**config.mk**
```make
export PLATFORM = asap7
export DESIGN_NAME = out_uart_tx
export DESIGN_NICKNAME = d
export VERILOG_FILES = /design/src/rtl/angstrom_pkg.sv /design/src/rtl/out_fifo.sv /design/src/rtl/out_uart_tx.sv
export SDC_FILE = /design/constraint.sdc
export NUM_CORES = 1
export LEC_CHECK = 0
export BUFFER_PORTS_ARGS = -buffer_cell BUFx2_ASAP7_75t_R
export CAP_MARGIN = 20
export CORE_MARGIN = 1
export CORE_UTILIZATION = 55
export CORNER = BC
export CTS_CLUSTER_DIAMETER = 50
export DETAILED_ROUTE_END_ITERATION = 10
export PLACE_DENSITY_LB_ADDON = 0.15
export RECOVER_POWER = 100
export SLEW_MARGIN = 20
export SYNTH_ARGS = -nofsm -noshare
export SYNTH_HDL_FRONTEND = slang
export SYNTH_SLANG_ARGS = --single-unit
```
**constraint.sdc**
```tcl
# times in ps, capacitances in fF
create_clock -name clk_i -period 190 [get_ports clk_i]
set_clock_uncertainty 5 [all_clocks]
set_input_delay 19 -clock clk_i [delete_from_list [all_inputs] [get_ports clk_i]]
set_output_delay 19 -clock clk_i [all_outputs]
set_load 1 [all_outputs]
```
**src/rtl/angstrom_pkg.sv**
```systemverilog
// Shared constants for the OUT-port UART transmitter.
// FSM state encoding and default sizing.
package angstrom_pkg;

  localparam int CLKS_PER_BIT_DEF = 16;
  localparam int FIFO_DEPTH_DEF   = 4;

  typedef enum logic [2:0] {
    IDLE   = 3'd0,
    START  = 3'd1,
    DATA   = 3'd2,
    PARITY = 3'd3,
    STOP   = 3'd4
  } tx_state_e;

endpackage

```
**src/rtl/out_fifo.sv**
```systemverilog
// Synchronous byte FIFO with wrap-bit pointers.
// Pushes into a full FIFO and pops from an empty one are ignored.
module out_fifo
  import angstrom_pkg::*;
#(
  parameter int DEPTH = FIFO_DEPTH_DEF
) (
  input  logic       clk,
  input  logic       rst_n,
  input  logic       push,
  input  logic       pop,
  input  logic [7:0] din,
  output logic [7:0] dout,
  output logic       full,
  output logic       empty
);

  localparam int AW = $clog2(DEPTH);

  logic [AW:0] wr_ptr;
  logic [AW:0] rd_ptr;
  logic [7:0]  mem [DEPTH];

  assign empty = (wr_ptr == rd_ptr);
  assign full  = (wr_ptr[AW] != rd_ptr[AW]) &&
                 (wr_ptr[AW-1:0] == rd_ptr[AW-1:0]);
  assign dout  = mem[rd_ptr[AW-1:0]];

  always_ff @(posedge clk) begin
    if (!rst_n) begin
      wr_ptr <= '0;
      rd_ptr <= '0;
    end else begin
      if (push && !full)
        wr_ptr <= wr_ptr + 1'b1;
      if (pop && !empty)
        rd_ptr <= rd_ptr + 1'b1;
    end
  end

  always_ff @(posedge clk) begin
    if (push && !full)
      mem[wr_ptr[AW-1:0]] <= din;
  end

endmodule

```
**src/rtl/out_uart_tx.sv**
```systemverilog
// Buffered 8N1 UART transmitter fed by the CPU OUT port.
// Define OUT_UART_PARITY_EN to add an even-parity bit (8E1).
module out_uart_tx
  import angstrom_pkg::*;
#(
  parameter int CLKS_PER_BIT = CLKS_PER_BIT_DEF,
  parameter int FIFO_DEPTH   = FIFO_DEPTH_DEF
) (
  input  logic       clk_i,
  input  logic       rst_n_i,
  input  logic       wr_en_i,
  input  logic [7:0] data_i,
  output logic       full_o,
  output logic       busy_o,
  output logic       ovf_o,
  output logic       tx_o
);

  localparam int BW = $clog2(CLKS_PER_BIT);
  localparam logic [BW-1:0] BAUD_MAX = BW'(CLKS_PER_BIT - 1);

  tx_state_e     state;
  logic [BW-1:0] baud;
  logic [2:0]    bit_cnt;
  logic [7:0]    shreg;
  logic          tx_q;
  logic          ovf;
  logic          pop;
  logic          tc;
  logic          f_empty;
  logic          f_full;
  logic [7:0]    f_dout;

  out_fifo #(
    .DEPTH (FIFO_DEPTH)
  ) u_fifo (
    .clk   (clk_i),
    .rst_n (rst_n_i),
    .push  (wr_en_i),
    .pop   (pop),
    .din   (data_i),
    .dout  (f_dout),
    .full  (f_full),
    .empty (f_empty)
  );

  assign tc  = (baud == BAUD_MAX);
  assign pop = !f_empty &&
               ((state == IDLE) ||
                (state == STOP && tc));

  assign full_o = f_full;
  assign busy_o = (state != IDLE) || !f_empty;
  assign ovf_o  = ovf;
  assign tx_o   = tx_q;

  always_ff @(posedge clk_i) begin
    if (!rst_n_i) begin
      state   <= IDLE;
      baud    <= '0;
      bit_cnt <= '0;
      shreg   <= '0;
      tx_q    <= 1'b1;
      ovf     <= 1'b0;
    end else begin
      if (wr_en_i && f_full)
        ovf <= 1'b1;
      if (state == IDLE || tc)
        baud <= '0;
      else
        baud <= baud + BW'(1);
      unique case (state)
        IDLE: begin
          if (pop) begin
            shreg <= f_dout;
            state <= START;
            tx_q  <= 1'b0;
          end
        end
        START: begin
          if (tc) begin
            state   <= DATA;
            bit_cnt <= '0;
            tx_q    <= shreg[0];
          end
        end
        DATA: begin
          if (tc) begin
            if (bit_cnt == 3'd7) begin
`ifdef OUT_UART_PARITY_EN
              state <= PARITY;
              tx_q  <= ^shreg;
`else
              state <= STOP;
              tx_q  <= 1'b1;
`endif
            end else begin
              bit_cnt <= bit_cnt + 3'd1;
              tx_q    <= shreg[bit_cnt + 3'd1];
            end
          end
        end
`ifdef OUT_UART_PARITY_EN
        PARITY: begin
          if (tc) begin
            state <= STOP;
            tx_q  <= 1'b1;
          end
        end
`endif
        STOP: begin
          if (tc) begin
            // Chain straight into the next frame when data waits
            if (pop) begin
              shreg <= f_dout;
              state <= START;
              tx_q  <= 1'b0;
            end else begin
              state <= IDLE;
              tx_q  <= 1'b1;
            end
          end
        end
        default: begin
          state <= IDLE;
          tx_q  <= 1'b1;
        end
      endcase
    end
  end

endmodule

```
[After elaboration in Yosys (flattened, before gate mapping)]
Memories as Yosys holds them, arrays and structs flattened. A register that Yosys moved wholly into a read port is not among the register bits.
Cells that the tools add are included.
Storage, ports and cells
  flip-flop bits (word level): 26
  word-level logic and storage cells: 76
  memories: 1
  bits of input ports: 11
  memory bits (writable): 32
  output and inout port bits: 4
Memory list
  u_fifo.mem: depth 4, width 8, rd ports 1, clocked after Yosys merged registers in 1, write ports 1, line out_fifo.sv:22  | logic [7:0] mem [DEPTH];
Operators by class
  mux-type cells: 27
  add/subtract/negate cells: 4
  eq/ne operators: 14
  reductions and logical operators: 20
  bitwise operators: 1
  order comparisons: 1
Operators with widths (number)
  two-way mux 3 bit: 8
  two-way mux 8 bit: 2
  case mux 8 bit (2 select lines): 1
  case mux 3 bit (4 select lines): 1
  two-way mux 1 bit: 10
  != test 2 bit (second input constant): 5
  adder 3 x 1 -> 3 bit (second input constant): 3
  AND reduction 4 bit: 2
  equality test 3 bit (second input constant): 2
  logical AND 1 bit: 6
  case mux 3 bit (2 select lines): 1
  AND reduction 5 bit: 1
  adder 4 x 1 -> 4 bit (second input constant): 1
  equality test 4 bit (second input constant): 1
  < comparator 3 x 4 -> 1 bit (second input constant): 1
  two-way mux 2 bit: 2
  case mux 1 bit (4 select lines): 1
  nonzero test 2 bit: 2
  binary-select mux 1 bit (select 3 bit): 1
  equality test 3 x 1 -> 1 bit (second input constant): 1
  equality test 3 x 2 -> 1 bit (second input constant): 1
  equality test 3 bit: 1
  logical NOT 3 bit: 1
  logical OR 1 bit: 3
  8 further kinds: 9

[Depth between registers and ports, before layout]
Gate-level depths: netlist of run 1.
  depth in word-level cells: 7
  mapped depth: 7

[Modules after synthesis]
From an unflattened synthesis of run 1, not the netlist that was laid out.
Unflattened totals
  cells, all modules: 343
  area total of the unflattened synthesis: 43.638 sq um
Modules (own cells, without submodules)
  out_fifo: area an instance 28.970 sq um, sequential area each 11.664 sq um, times used 1, cells an instance 226
  out_uart_tx: area an instance 14.667 sq um, sequential area each 5.832 sq um, times used 1, cells an instance 117

[Worst setup path before layout of run 1]
Ideal clock, no wire load.
  kind: register to register
  from: register u_fifo.wr_ptr[0]
  to: memory u_fifo.mem[3][6]
  cell stages (with the launch flop): 8
  required time: 170.0 ps
  clock period less this slack: 209.2 ps
  library setup time: 15.0 ps
  slack: -19.2 ps
  data arrival time: 189.2 ps
  cell sequence: DFFHQNx1 -> XOR2x2 -> NOR3x2 -> OR4x1 -> BUFx6f -> BUFx6f -> NAND2x1 -> OA21x2
Between the ends
  word-level cells in the longest chain between the ends: 6
RTL lines
  start, declared: line out_fifo.sv:20  | logic [AW:0] wr_ptr;
  start signal, assigned: line out_fifo.sv:35  | wr_ptr <= wr_ptr + 1'b1;
  equality test 2 bit: line out_fifo.sv:26  | (wr_ptr[AW-1:0] == rd_ptr[AW-1:0]);
  logical AND 1 bit: line out_fifo.sv:25  | assign full = (wr_ptr[AW] != rd_ptr[AW]) &&
  net full_o: line out_uart_tx.sv:13  | output logic full_o,
  logical NOT 1 bit: line out_fifo.sv:42  | if (push && !full)
  logical AND 1 bit: line out_fifo.sv:42
  two-way mux 1 bit: line out_fifo.sv:42
  two-way mux 1 bit (not written as such): line out_fifo.sv:43  | mem[wr_ptr[AW-1:0]] <= din;
  end, declared: line out_fifo.sv:22
The timed path passes the listed nets, and every way through them passes these cells.

[Worst setup path in the final report of run 1]
  from: register u_fifo.wr_ptr[0]
  to: memory u_fifo.mem[3][3]
Between the ends
  word-level cells in the longest chain between the ends: 6
RTL lines (line)
  equality test 2 bit: out_fifo.sv:26
  logical AND 1 bit: out_fifo.sv:25
  logical NOT 1 bit: out_fifo.sv:42
  logical AND 1 bit: out_fifo.sv:42
  two-way mux 1 bit: out_fifo.sv:42
  two-way mux 1 bit (not written as such): out_fifo.sv:43
Parallel ways exist; a longest one is shown, timed or not.

==> flow_metrics.tcl, run 1 <==
set metrics [dict create \
    initial_core_util_pct 55.8 \
    cp-end-kind "flip-flop" \
    areaGrowthSynthToFinish_pct 21.0 \
    fmaxAchievable_mhz 5010 \
    wire_per_inst_um 1.57 \
    synth_seq_area_share_pct 41.7 \
    drc 0 \
    wl_m4_um 43 \
    drive_gt1_share_pct 45.1 \
    num_antenna_cells 0 \
    synth_area_leaders "DFFHQNx1 42%, OA211x2 8.1%, NAND2x1 7.1%" \
    synth.distinct_cells 30 \
    synth_area_um2 41.9 \
    wl_m3_um 353 \
    dr_total_vias 2862 \
    fin_cells 452 \
    post-route-period-util_pct 105 \
    cts_buffer_depth 2 \
    grt_max_degree 33 \
    critPathRequiredTime_ps 220 \
    synth_top_area_share_pct 41.7 \
    clock_sinks 60 \
    h-tree-depth 3 \
    core_area_um2 75.1 \
    netlist_instances 323 \
    critical_path_peak_fanout 8 \
    grt_pass1_wl_um 1100 \
    vias_per_cell 6.33 \
    tightest_slew_ps 65.1 \
    drtAntennaViolNets 0 \
    wl_m2_um 295 \
    clk_pin_slew_ps 22 \
    min_path_type "in -> reg" \
    final.setup.tns_ps -168 \
    yosysTopAreaCell "DFFHQNx1" \
    status "finished, violations left" \
    leakagePower_nw 33.8 \
    rows 32 \
    avgSynthCellArea_um2 0.130 \
    yosys.cell_count.top_type "DFFHQNx1" \
    die_w_um 10.7 \
    report.final.slew_viol_count 0 \
    worst-endpoint-arrival_ps 230 \
    synth_warnings 1 \
    synth-main-ff-cell "DFFHQNx1" \
    startpoint_type "flip-flop" \
    grt_remaining_overflow 0 \
    wl_um 710 \
    whs_ps 5.62 \
    peakVddDrop_mv 9.10 \
    rsz0062_at_grt "true" \
    die_area_um2 115 \
    track_usage_pct 7.59 \
    grt_pass1_vias 2633 \
    first_pass_iters 2 \
    layout_min_cycle_time_ps 199 \
    hold_violations 0 \
    synth_seq_cells 60 \
    violations "setup timing" \
    max_cap_violations 0 \
    ys_top_cells_by_count "60 x DFFHQNx1, 37 x INVx1, 34 x NAND2x1, 29 x OA211x2, 28 x AO21x1" \
    cts_root_buf "BUFx2" \
    dp.cells 409 \
    first_iter_violations 79 \
    path_class "reg -> reg" \
    maxSlewHeadroom_pct 79.6 \
    synth_nets 334 \
    die_h_um 10.7 \
    ioPinCount 15 \
    finalSetupViolCount 42 \
    gp_congestion 0.507 \
    io_buffer_count 14 \
    cts_tree "built" \
    p_per_area_mw_per_mm2 39500 \
    dp.final_hpwl_um 434 \
    fin_ws_ps -9.50 \
    cts-buffers-inserted 9 \
    synth_async_sr_flop_share_pct 0 \
    clkLatencyLatePin_ps 44 \
    fin_nets 396 \
    nFillCells 400 \
]
## kinds of logic after synthesis
logic type | count (synthesis) | share of synthesized area (%)
buffers and inverters | 58 | 8.69
and+or+nand+nor | 110 | 24.4
DFF | 60 | 41.7
xor gates and xnor gates | 9 | 3.44
AOI/OAI and AO/OA | 86 | 21.7
## placed cells by master (no fill, tap or decap), types with 4 or more instances in the layout
| master | instances |
|---|---|
| AND3x1 | 10 |
| OAI21x1 | 4 |
| XOR2x2 | 7 |
| NOR2x1 | 16 |
| DFFHQNx1 | 59 |
| INVx1 | 37 |
| OA21x2 | 18 |
| AND2x2 | 11 |
| BUFx3 | 29 |
| BUFx6f | 9 |
| OR3x1 | 13 |
| OA211x2 | 29 |
| BUFx2 | 40 |
| AO21x1 | 28 |
| NAND2x1 | 33 |
| NOR2x2 | 11 |
## power breakdown
part | leakage [nW] | internal, mW | switching (mW)
logic | 23.2 | 0.473 | 0.334
clock network | 1.21 | 0.188 | 0.166
registers | 9.42 | 0.728 | 0.115
## stage by stage
| stage | utilization (%) | power (mW) | cell area (µm²) | worst slack, ps |
|---|---|---|---|---|
| after floorplan | - | 1.48 | 42.6 | -15.7 |
| after global placement | 61.1 | 1.57 | 45.9 | -4.79 |
| after detailed placement | 61.1 | 1.58 | 45.9 | -6.27 |
| after CTS | 65.9 | 1.96 | 49.5 | -8.58 |
| after global routing | 67.5 | 2.06 | 50.7 | -16.1 |
| final | 67.5 | 2.00 | 50.7 | -9.50 |
## layout make-up
| cell class | instances | area (µm²) | area share (%) |
|---|---|---|---|
| multi-input cells | 205 | 21.6 | 42.6 |
| flip-flops and latches | 60 | 17.5 | 34.5 |
| repair buffers | 70 | 6.42 | 12.6 |
| well taps | 64 | 1.87 | 3.68 |
| inverters | 38 | 1.71 | 3.36 |
| clock buffers | 14 | 1.55 | 3.05 |
| repair inverters | 1 | 0.0583 | 0.115 |
## flip-flops by register name (all words and copies together), names as in the netlist, named ones only
signal,count
u_fifo.mem,32
shreg,8
baud,4
bit_cnt,3
state,3
u_fifo.rd_ptr,3
u_fifo.wr_ptr,3
ovf_o,1
tx_o,1
## worst paths after layout
check / startpoint / endpoint / slack [ps] / cells after the start
setup / recovery: u_fifo.wr_ptr[0] / u_fifo.mem[3][3] / -9 / 7
hold / removal: rst_n_i / u_fifo.wr_ptr[1] / 6 / 2
setup reg to reg: u_fifo.wr_ptr[0] / u_fifo.mem[3][3] / -9 / 7
hold reg to reg: u_fifo.mem[3][3] / u_fifo.mem[3][3] / 40 / 2
## per-layer routing
layer  GRT usage [%]  up-vias  share of wire (%)
M1                 -     1201                  -
M2              16.6     1541                 42
M3              15.6      102                 50
M4              2.01       18                6.1
M5              2.91        0                2.5
M6                 0        0                  0
M7                 0        -                  0
## worst max-delay path, stage by stage, from the launching register on
cell	delay (ps)
DFFHQNx2	46
XOR2x2	33
BUFx6f	16
NOR3x2	7
OR4x1	34
BUFx6f	21
NAND2x1	9
OA21x2	16
## repair_timing
| item | in CTS | in global routing |
|---|---|---|
| hold buffers | 17 | 0 |
| hold endpoints to repair | 32 | 0 |
| setup endpoints to repair | 19 | 49 |
| setup buffers | 5 | 1 |
| resized for setup | 8 | 21 |
| cloned | 2 | 4 |
| pin swaps | 11 | 5 |
(Power assumes the default switching activity.)
==> run 2, diff against run 1 <==
Settings changed: CORE_UTILIZATION 55 to 61, SYNTH_HIERARCHICAL set to 1, SYNTH_MINIMUM_KEEP_SIZE set to 0.
Clock period 190 ps to 200 ps, I/O delays scaled along.
==> flow_metrics.tcl, run 2 <==
set metrics [dict create \
    max_stage_delay_ps 44 \
    ioPinCount 15 \
    cts_root_buf "BUFx2" \
    maxSlewHeadroom_pct 80.1 \
    startpoint_type "flip-flop" \
    ys_top_cells_by_count "60 x DFFHQNx1, 47 x INVx1, 38 x OA21x2, 36 x NAND2x1, 21 x AO21x1" \
    cts-buffers-inserted 9 \
    post-route-util_pct 73.0 \
    drtAntennaViolNets 0 \
    crit_buf_inv 4 \
    cts_tree "built" \
    synth-main-ff-cell "DFFHQNx1" \
    rows 31 \
    drc 0 \
    status "finished, violations left" \
    violations "setup timing" \
    grt_pass1_wl_um 1290 \
    num_antenna_cells 0 \
    die_w_um 10.5 \
    path_delay_family "simple AND/OR/NAND/NOR gates" \
    hold_end "ovf_o" \
    worstRegToRegCells 11 \
    first_iter_violations 87 \
    synth_async_sr_flop_share_pct 0 \
    layout_common_cells "60 x DFFHQNx1, 44 x INVx1, 41 x BUFx2" \
    multi_input_area_um2 22.5 \
    cts_buffer_depth 2 \
    report.final.slew_viol_count 0 \
    cp-end-kind "flip-flop" \
    critPathRequiredTime_ps 233 \
    cp_cell_sequence "XNOR2x2 > AND3x4 > BUFx3 > INVx2 > AND3x4 > OAI21x1 > INVx2 > INVx1 > OR3x1 > OAI21x1 > AND3x1" \
    synth_warnings 33 \
    dp.final_hpwl_um 528 \
    peakVddDrop_mv 9.74 \
    fin_cells 470 \
    reg2reg_slack_ps -25 \
    clk_pin_slew_ps 27 \
    synth_seq_cells 60 \
    layout_min_cycle_time_ps 225 \
    tightest_slew_ps 63.8 \
    first_pass_iters 2 \
    wl_m2_um 285 \
    track_usage_pct 9.03 \
    final_common_cell "DFFHQNx1" \
    leakagePower_nw 33.1 \
    whs_ps 2.68 \
    fin_nets 414 \
    synth_nets 354 \
    power.total_mw 1.94 \
    post-route-period-util_pct 112 \
    p_per_area_mw_per_mm2 37700 \
    path_class "reg -> reg" \
    yosys.cell_count.top_type "DFFHQNx1" \
    hold_violations 0 \
    clkLatencyLatePin_ps 46 \
    vias_per_cell 6.65 \
    reg2reg_to "u_fifo/rd_ptr[2]" \
    grt_max_degree 30 \
    drive_gt1_share_pct 43.4 \
    regArea_um2 17.5 \
    wl_m4_um 62 \
    initial_core_util_pct 61.9 \
    rsz0062_at_grt "true" \
    die_area_um2 109 \
    worst-endpoint-arrival_ps 258 \
    critical_path_peak_fanout 3 \
    areaGrowthSynthToFinish_pct 17.9 \
    finalSetupViolCount 16 \
    synth_area_leaders "DFFHQNx1 40%, OA21x2 8.9%, NAND2x1 7.2%" \
    rr_startpoint "u_fifo/wr_ptr[0]" \
    holdPathStages 3 \
    synth_seq_area_share_pct 40.1 \
    io_buffer_count 14 \
    die_h_um 10.5 \
    synth_top_area_share_pct 40.1 \
    dp.cells 427 \
    wire_per_inst_um 1.64 \
    nFillCells 356 \
    synth_area_um2 43.6 \
    grt_pass1_vias 3000 \
    clock_sinks 60 \
    avgSynthCellArea_um2 0.127 \
    yosysTopAreaCell "DFFHQNx1" \
    wl_um 770 \
    wl_m3_um 403 \
    grt_remaining_overflow 0 \
    h-tree-depth 3 \
    crit_slowest_cell "DFFHQNx1" \
    min_path_type "in -> reg" \
    dr_total_vias 3127 \
    fmaxAchievable_mhz 4450 \
    holdCritStartpoint "rst_n_i" \
    core_area_um2 70.5 \
    largest_reg_flops 32 \
    gp_congestion 0.503 \
    max_cap_violations 0 \
    synth.distinct_cells 30 \
    netlist_instances 343 \
    fin_ws_ps -25.0 \
]
==> run 2: cell families (layout without fill, tap and decap cells) <==
group,after synthesis,after routing,share of synthesized area [%]
buf+inv,69,134,9.05
xor+xnor,9,9,3.37
compound gates,96,96,24.1
flops,60,60,40.1
simple gates,109,109,23.4
==> run 2: worst max path at each step <==
stage,to,cells past startpoint,from,slack [ps]
after floorplan,flip-flop,10,u_fifo/wr_ptr[0],-46
after global placement,u_fifo/rd_ptr[0],9,u_fifo/rd_ptr[2],-7
after detailed placement,u_fifo/rd_ptr[2],10,u_fifo/rd_ptr[2],-10
after CTS,busy_o,7,u_fifo/rd_ptr[0],-24
after global routing,u_fifo/rd_ptr[2],11,u_fifo/wr_ptr[0],-31
final,u_fifo/rd_ptr[2],11,u_fifo/wr_ptr[0],-25
==> run 2: routing by layer <==
layer / vias up / track usage, % / part of all wire [%]
M1: 1290 / - / -
M2: 1661 / 18.8 / 37
M3: 157 / 19.8 / 52
M4: 19 / 2.13 / 8.1
M5: 0 / 2.94 / 2.3
M6: 0 / 0 / 0
M7: - / 0 / 0
==> run 2: worst min-delay path, delay by kind of cell <==
kind	cells	cell delay [ps]
buffers and inverters	2	28
AND/OR/NAND/NOR	1	18
==> run 2: cell type report <==
cell class	count	area share [%]
Clock buffer	10	2.12
Timing Repair Buffer	71	11.6
Tap cell	62	3.51
Clock inverter	6	1.05
Multi-Input combinational cell	214	43.6
Sequential cell	60	34.0
Inverter	47	4.08
==> run 2: where the power goes <==
part           switching [mW]  internal (mW)  total (mW)
logic                   0.331          0.462       0.793
registers              0.0934          0.707       0.801
clock network           0.197          0.148       0.345
==> run 2: through the flow <==
| step | TNS, ps | worst slack (ps) | cell area, µm² |
|---|---|---|---|
| 6_report | -271 | -25.0 | 51.5 |
| 5_1_grt | -356 | -30.9 | 51.5 |
| 4_1_cts | -255 | -23.8 | 51.1 |
| 3_5_place_dp | -101 | -10.1 | 47.5 |
| 3_3_place_gp | -62.0 | -6.51 | 47.5 |
| 2_1_floorplan | -450 | -46.2 | 43.8 |
==> run 2: repair_timing <==
action                                  in CTS  in global routing
hold buffers                                19                  0
setup buffers                                4                  5
pin swaps                                    5                  5
resized for setup                            6                  1
endpoints found under the setup margin      24                 31
endpoints found under the hold margin       21                  0
==> run 3, diff against run 2 <==
Settings changed: REMOVE_ABC_BUFFERS set to 1, TNS_END_PERCENT set to 5.
==> flow_metrics.tcl, run 3 (synthesized netlist as in run 2, its figures left out) <==
set metrics [dict create \
    reg2reg_slack_ps -13 \
    path_class "reg -> reg" \
    critical_path_peak_fanout 3 \
    clock_sinks 60 \
    vias_per_cell 6.58 \
    final.setup.tns_ps -134 \
    post-route-period-util_pct 107 \
    cts_tree "built" \
    areaGrowthSynthToFinish_pct 17.9 \
    tightest_slew_ps 65.0 \
    placed_area_um2 48.0 \
    grt_max_degree 30 \
    drc 0 \
    initial_core_util_pct 61.9 \
    dp_slack_ps -14.9 \
    min_path_type "in -> reg" \
    track_usage_pct 8.93 \
    power.total_mw 1.94 \
    fin_ws_ps -13.0 \
    layout_min_cycle_time_ps 213 \
    crit_slowest_cell "DFFHQNx1" \
    h-tree-depth 3 \
    first_iter_violations 40 \
    hold_end "bit_cnt[2]" \
    dr_total_vias 3100 \
    nFillCells 379 \
    rr_startpoint "u_fifo/wr_ptr[2]" \
    startpoint_type "flip-flop" \
    final_cell_area_um2 51.4 \
    violations "setup timing" \
    grt_remaining_overflow 0 \
    holdCritStartpoint "rst_n_i" \
    peakVddDrop_mv 8.30 \
    wire_per_inst_um 1.59 \
    report.final.slew_viol_count 0 \
    wl_um 747 \
    final_common_cell "DFFHQNx1" \
    rsz0062_at_grt "true" \
    leakagePower_nw 33.2 \
    max_stage_delay_ps 44 \
    num_antenna_cells 0 \
    cp_cell_sequence "XNOR2x2 > AND3x1 > INVx1 > AND3x1 > OAI21x1 > INVx2 > OA31x2 > XNOR2x2 > AND2x2" \
    clk_pin_slew_ps 25 \
    whs_ps 2.57 \
    cp-end-kind "flip-flop" \
    die_area_um2 109 \
    grt_pass1_wl_um 1250 \
    cts_root_buf "BUFx2" \
    multi_input_area_um2 22.2 \
    gp_congestion 0.504 \
    p_per_area_mw_per_mm2 37600 \
    rows 31 \
    cts_buffer_depth 2 \
    drtAntennaViolNets 0 \
    ioPinCount 15 \
    fmaxAchievable_mhz 4690 \
    die_h_um 10.5 \
    critPathRequiredTime_ps 232 \
    die_w_um 10.5 \
    maxSlewHeadroom_pct 79.7 \
    status "finished, violations left" \
    core_area_um2 70.5 \
    drive_gt1_share_pct 42.1 \
    first_pass_iters 2 \
    cts-buffers-inserted 9 \
    hold_violations 0 \
    holdPathStages 4 \
    dp.final_hpwl_um 525 \
    finalSetupViolCount 31 \
    layout_common_cells "60 x DFFHQNx1, 46 x INVx1, 44 x BUFx2" \
    io_buffer_count 14 \
    worstRegToRegCells 9 \
    regArea_um2 17.5 \
    clkLatencyLatePin_ps 45 \
    grt_pass1_vias 2870 \
    largest_reg_flops 32 \
    fin_nets 415 \
    max_cap_violations 0 \
    worst-endpoint-arrival_ps 245 \
]
run 3: worst max-delay path by stage:
stage	start	endpoint	slack [ps]	cells past startpoint
floorplan	u_fifo/wr_ptr[0]	flip-flop	-125	9
global placement	u_fifo/rd_ptr[0]	u_fifo/rd_ptr[2]	-13	10
detailed placement	u_fifo/rd_ptr[0]	u_fifo/rd_ptr[2]	-15	10
CTS	u_fifo/rd_ptr[1]	busy_o	-14	6
global route	u_fifo/rd_ptr[2]	busy_o	-21	6
finish	u_fifo/wr_ptr[2]	flip-flop	-13	9
run 3: worst max-delay path, delay by kind of cell, from the launching register on:
kind                   cells  cell delay, ps
AO/OA/AOI/OAI              2              38
XOR/XNOR                   2              50
buffers and inverters      2              16
flip-flops                 1              44
AND/OR/NAND/NOR            3              50
run 3: cell type report:
cell class | instances | share of cell area [%]
clock buffer | 13 | 2.95
clock inverter | 3 | 0.567
inverter | 47 | 4.02
multi-input combinational | 214 | 43.1
sequential | 60 | 34.0
tap | 62 | 3.51
timing repair buffer | 72 | 11.8
run 3: where the power goes:
part	internal, mW	switching (mW)
clock network	0.189	0.184
logic	0.440	0.327
registers	0.707	0.0881
total	1.34	0.599
run 3: metal layers:
layer | part of all wire, % | vias up | GRT usage (%) | wire, µm
M4 | 7.0 | 21 | 2.09 | 52
M2 | 40 | 1661 | 19.4 | 297
M3 | 51 | 124 | 18.6 | 378
M6 | 0 | 0 | 0 | 0
M5 | 2.5 | 0 | 3.33 | 19
M1 | - | 1294 | - | -
M7 | 0 | - | 0 | 0
run 3: metrics by stage:
stage,util (%),std cells
CTS,72.7,470
floorplan,-,321
finish,73.0,471
global route,73.0,471
global placement,68.1,434
detailed placement,68.1,434
run 3: timing repair:
item | 4_1_cts | 5_1_grt
endpoints found under the setup margin | 8 | 33
pin swaps | 3 | 4
setup buffers | 1 | 1
hold buffers | 19 | 0
endpoints found under the hold margin | 19 | 0
gates resized for setup | 2 | 3
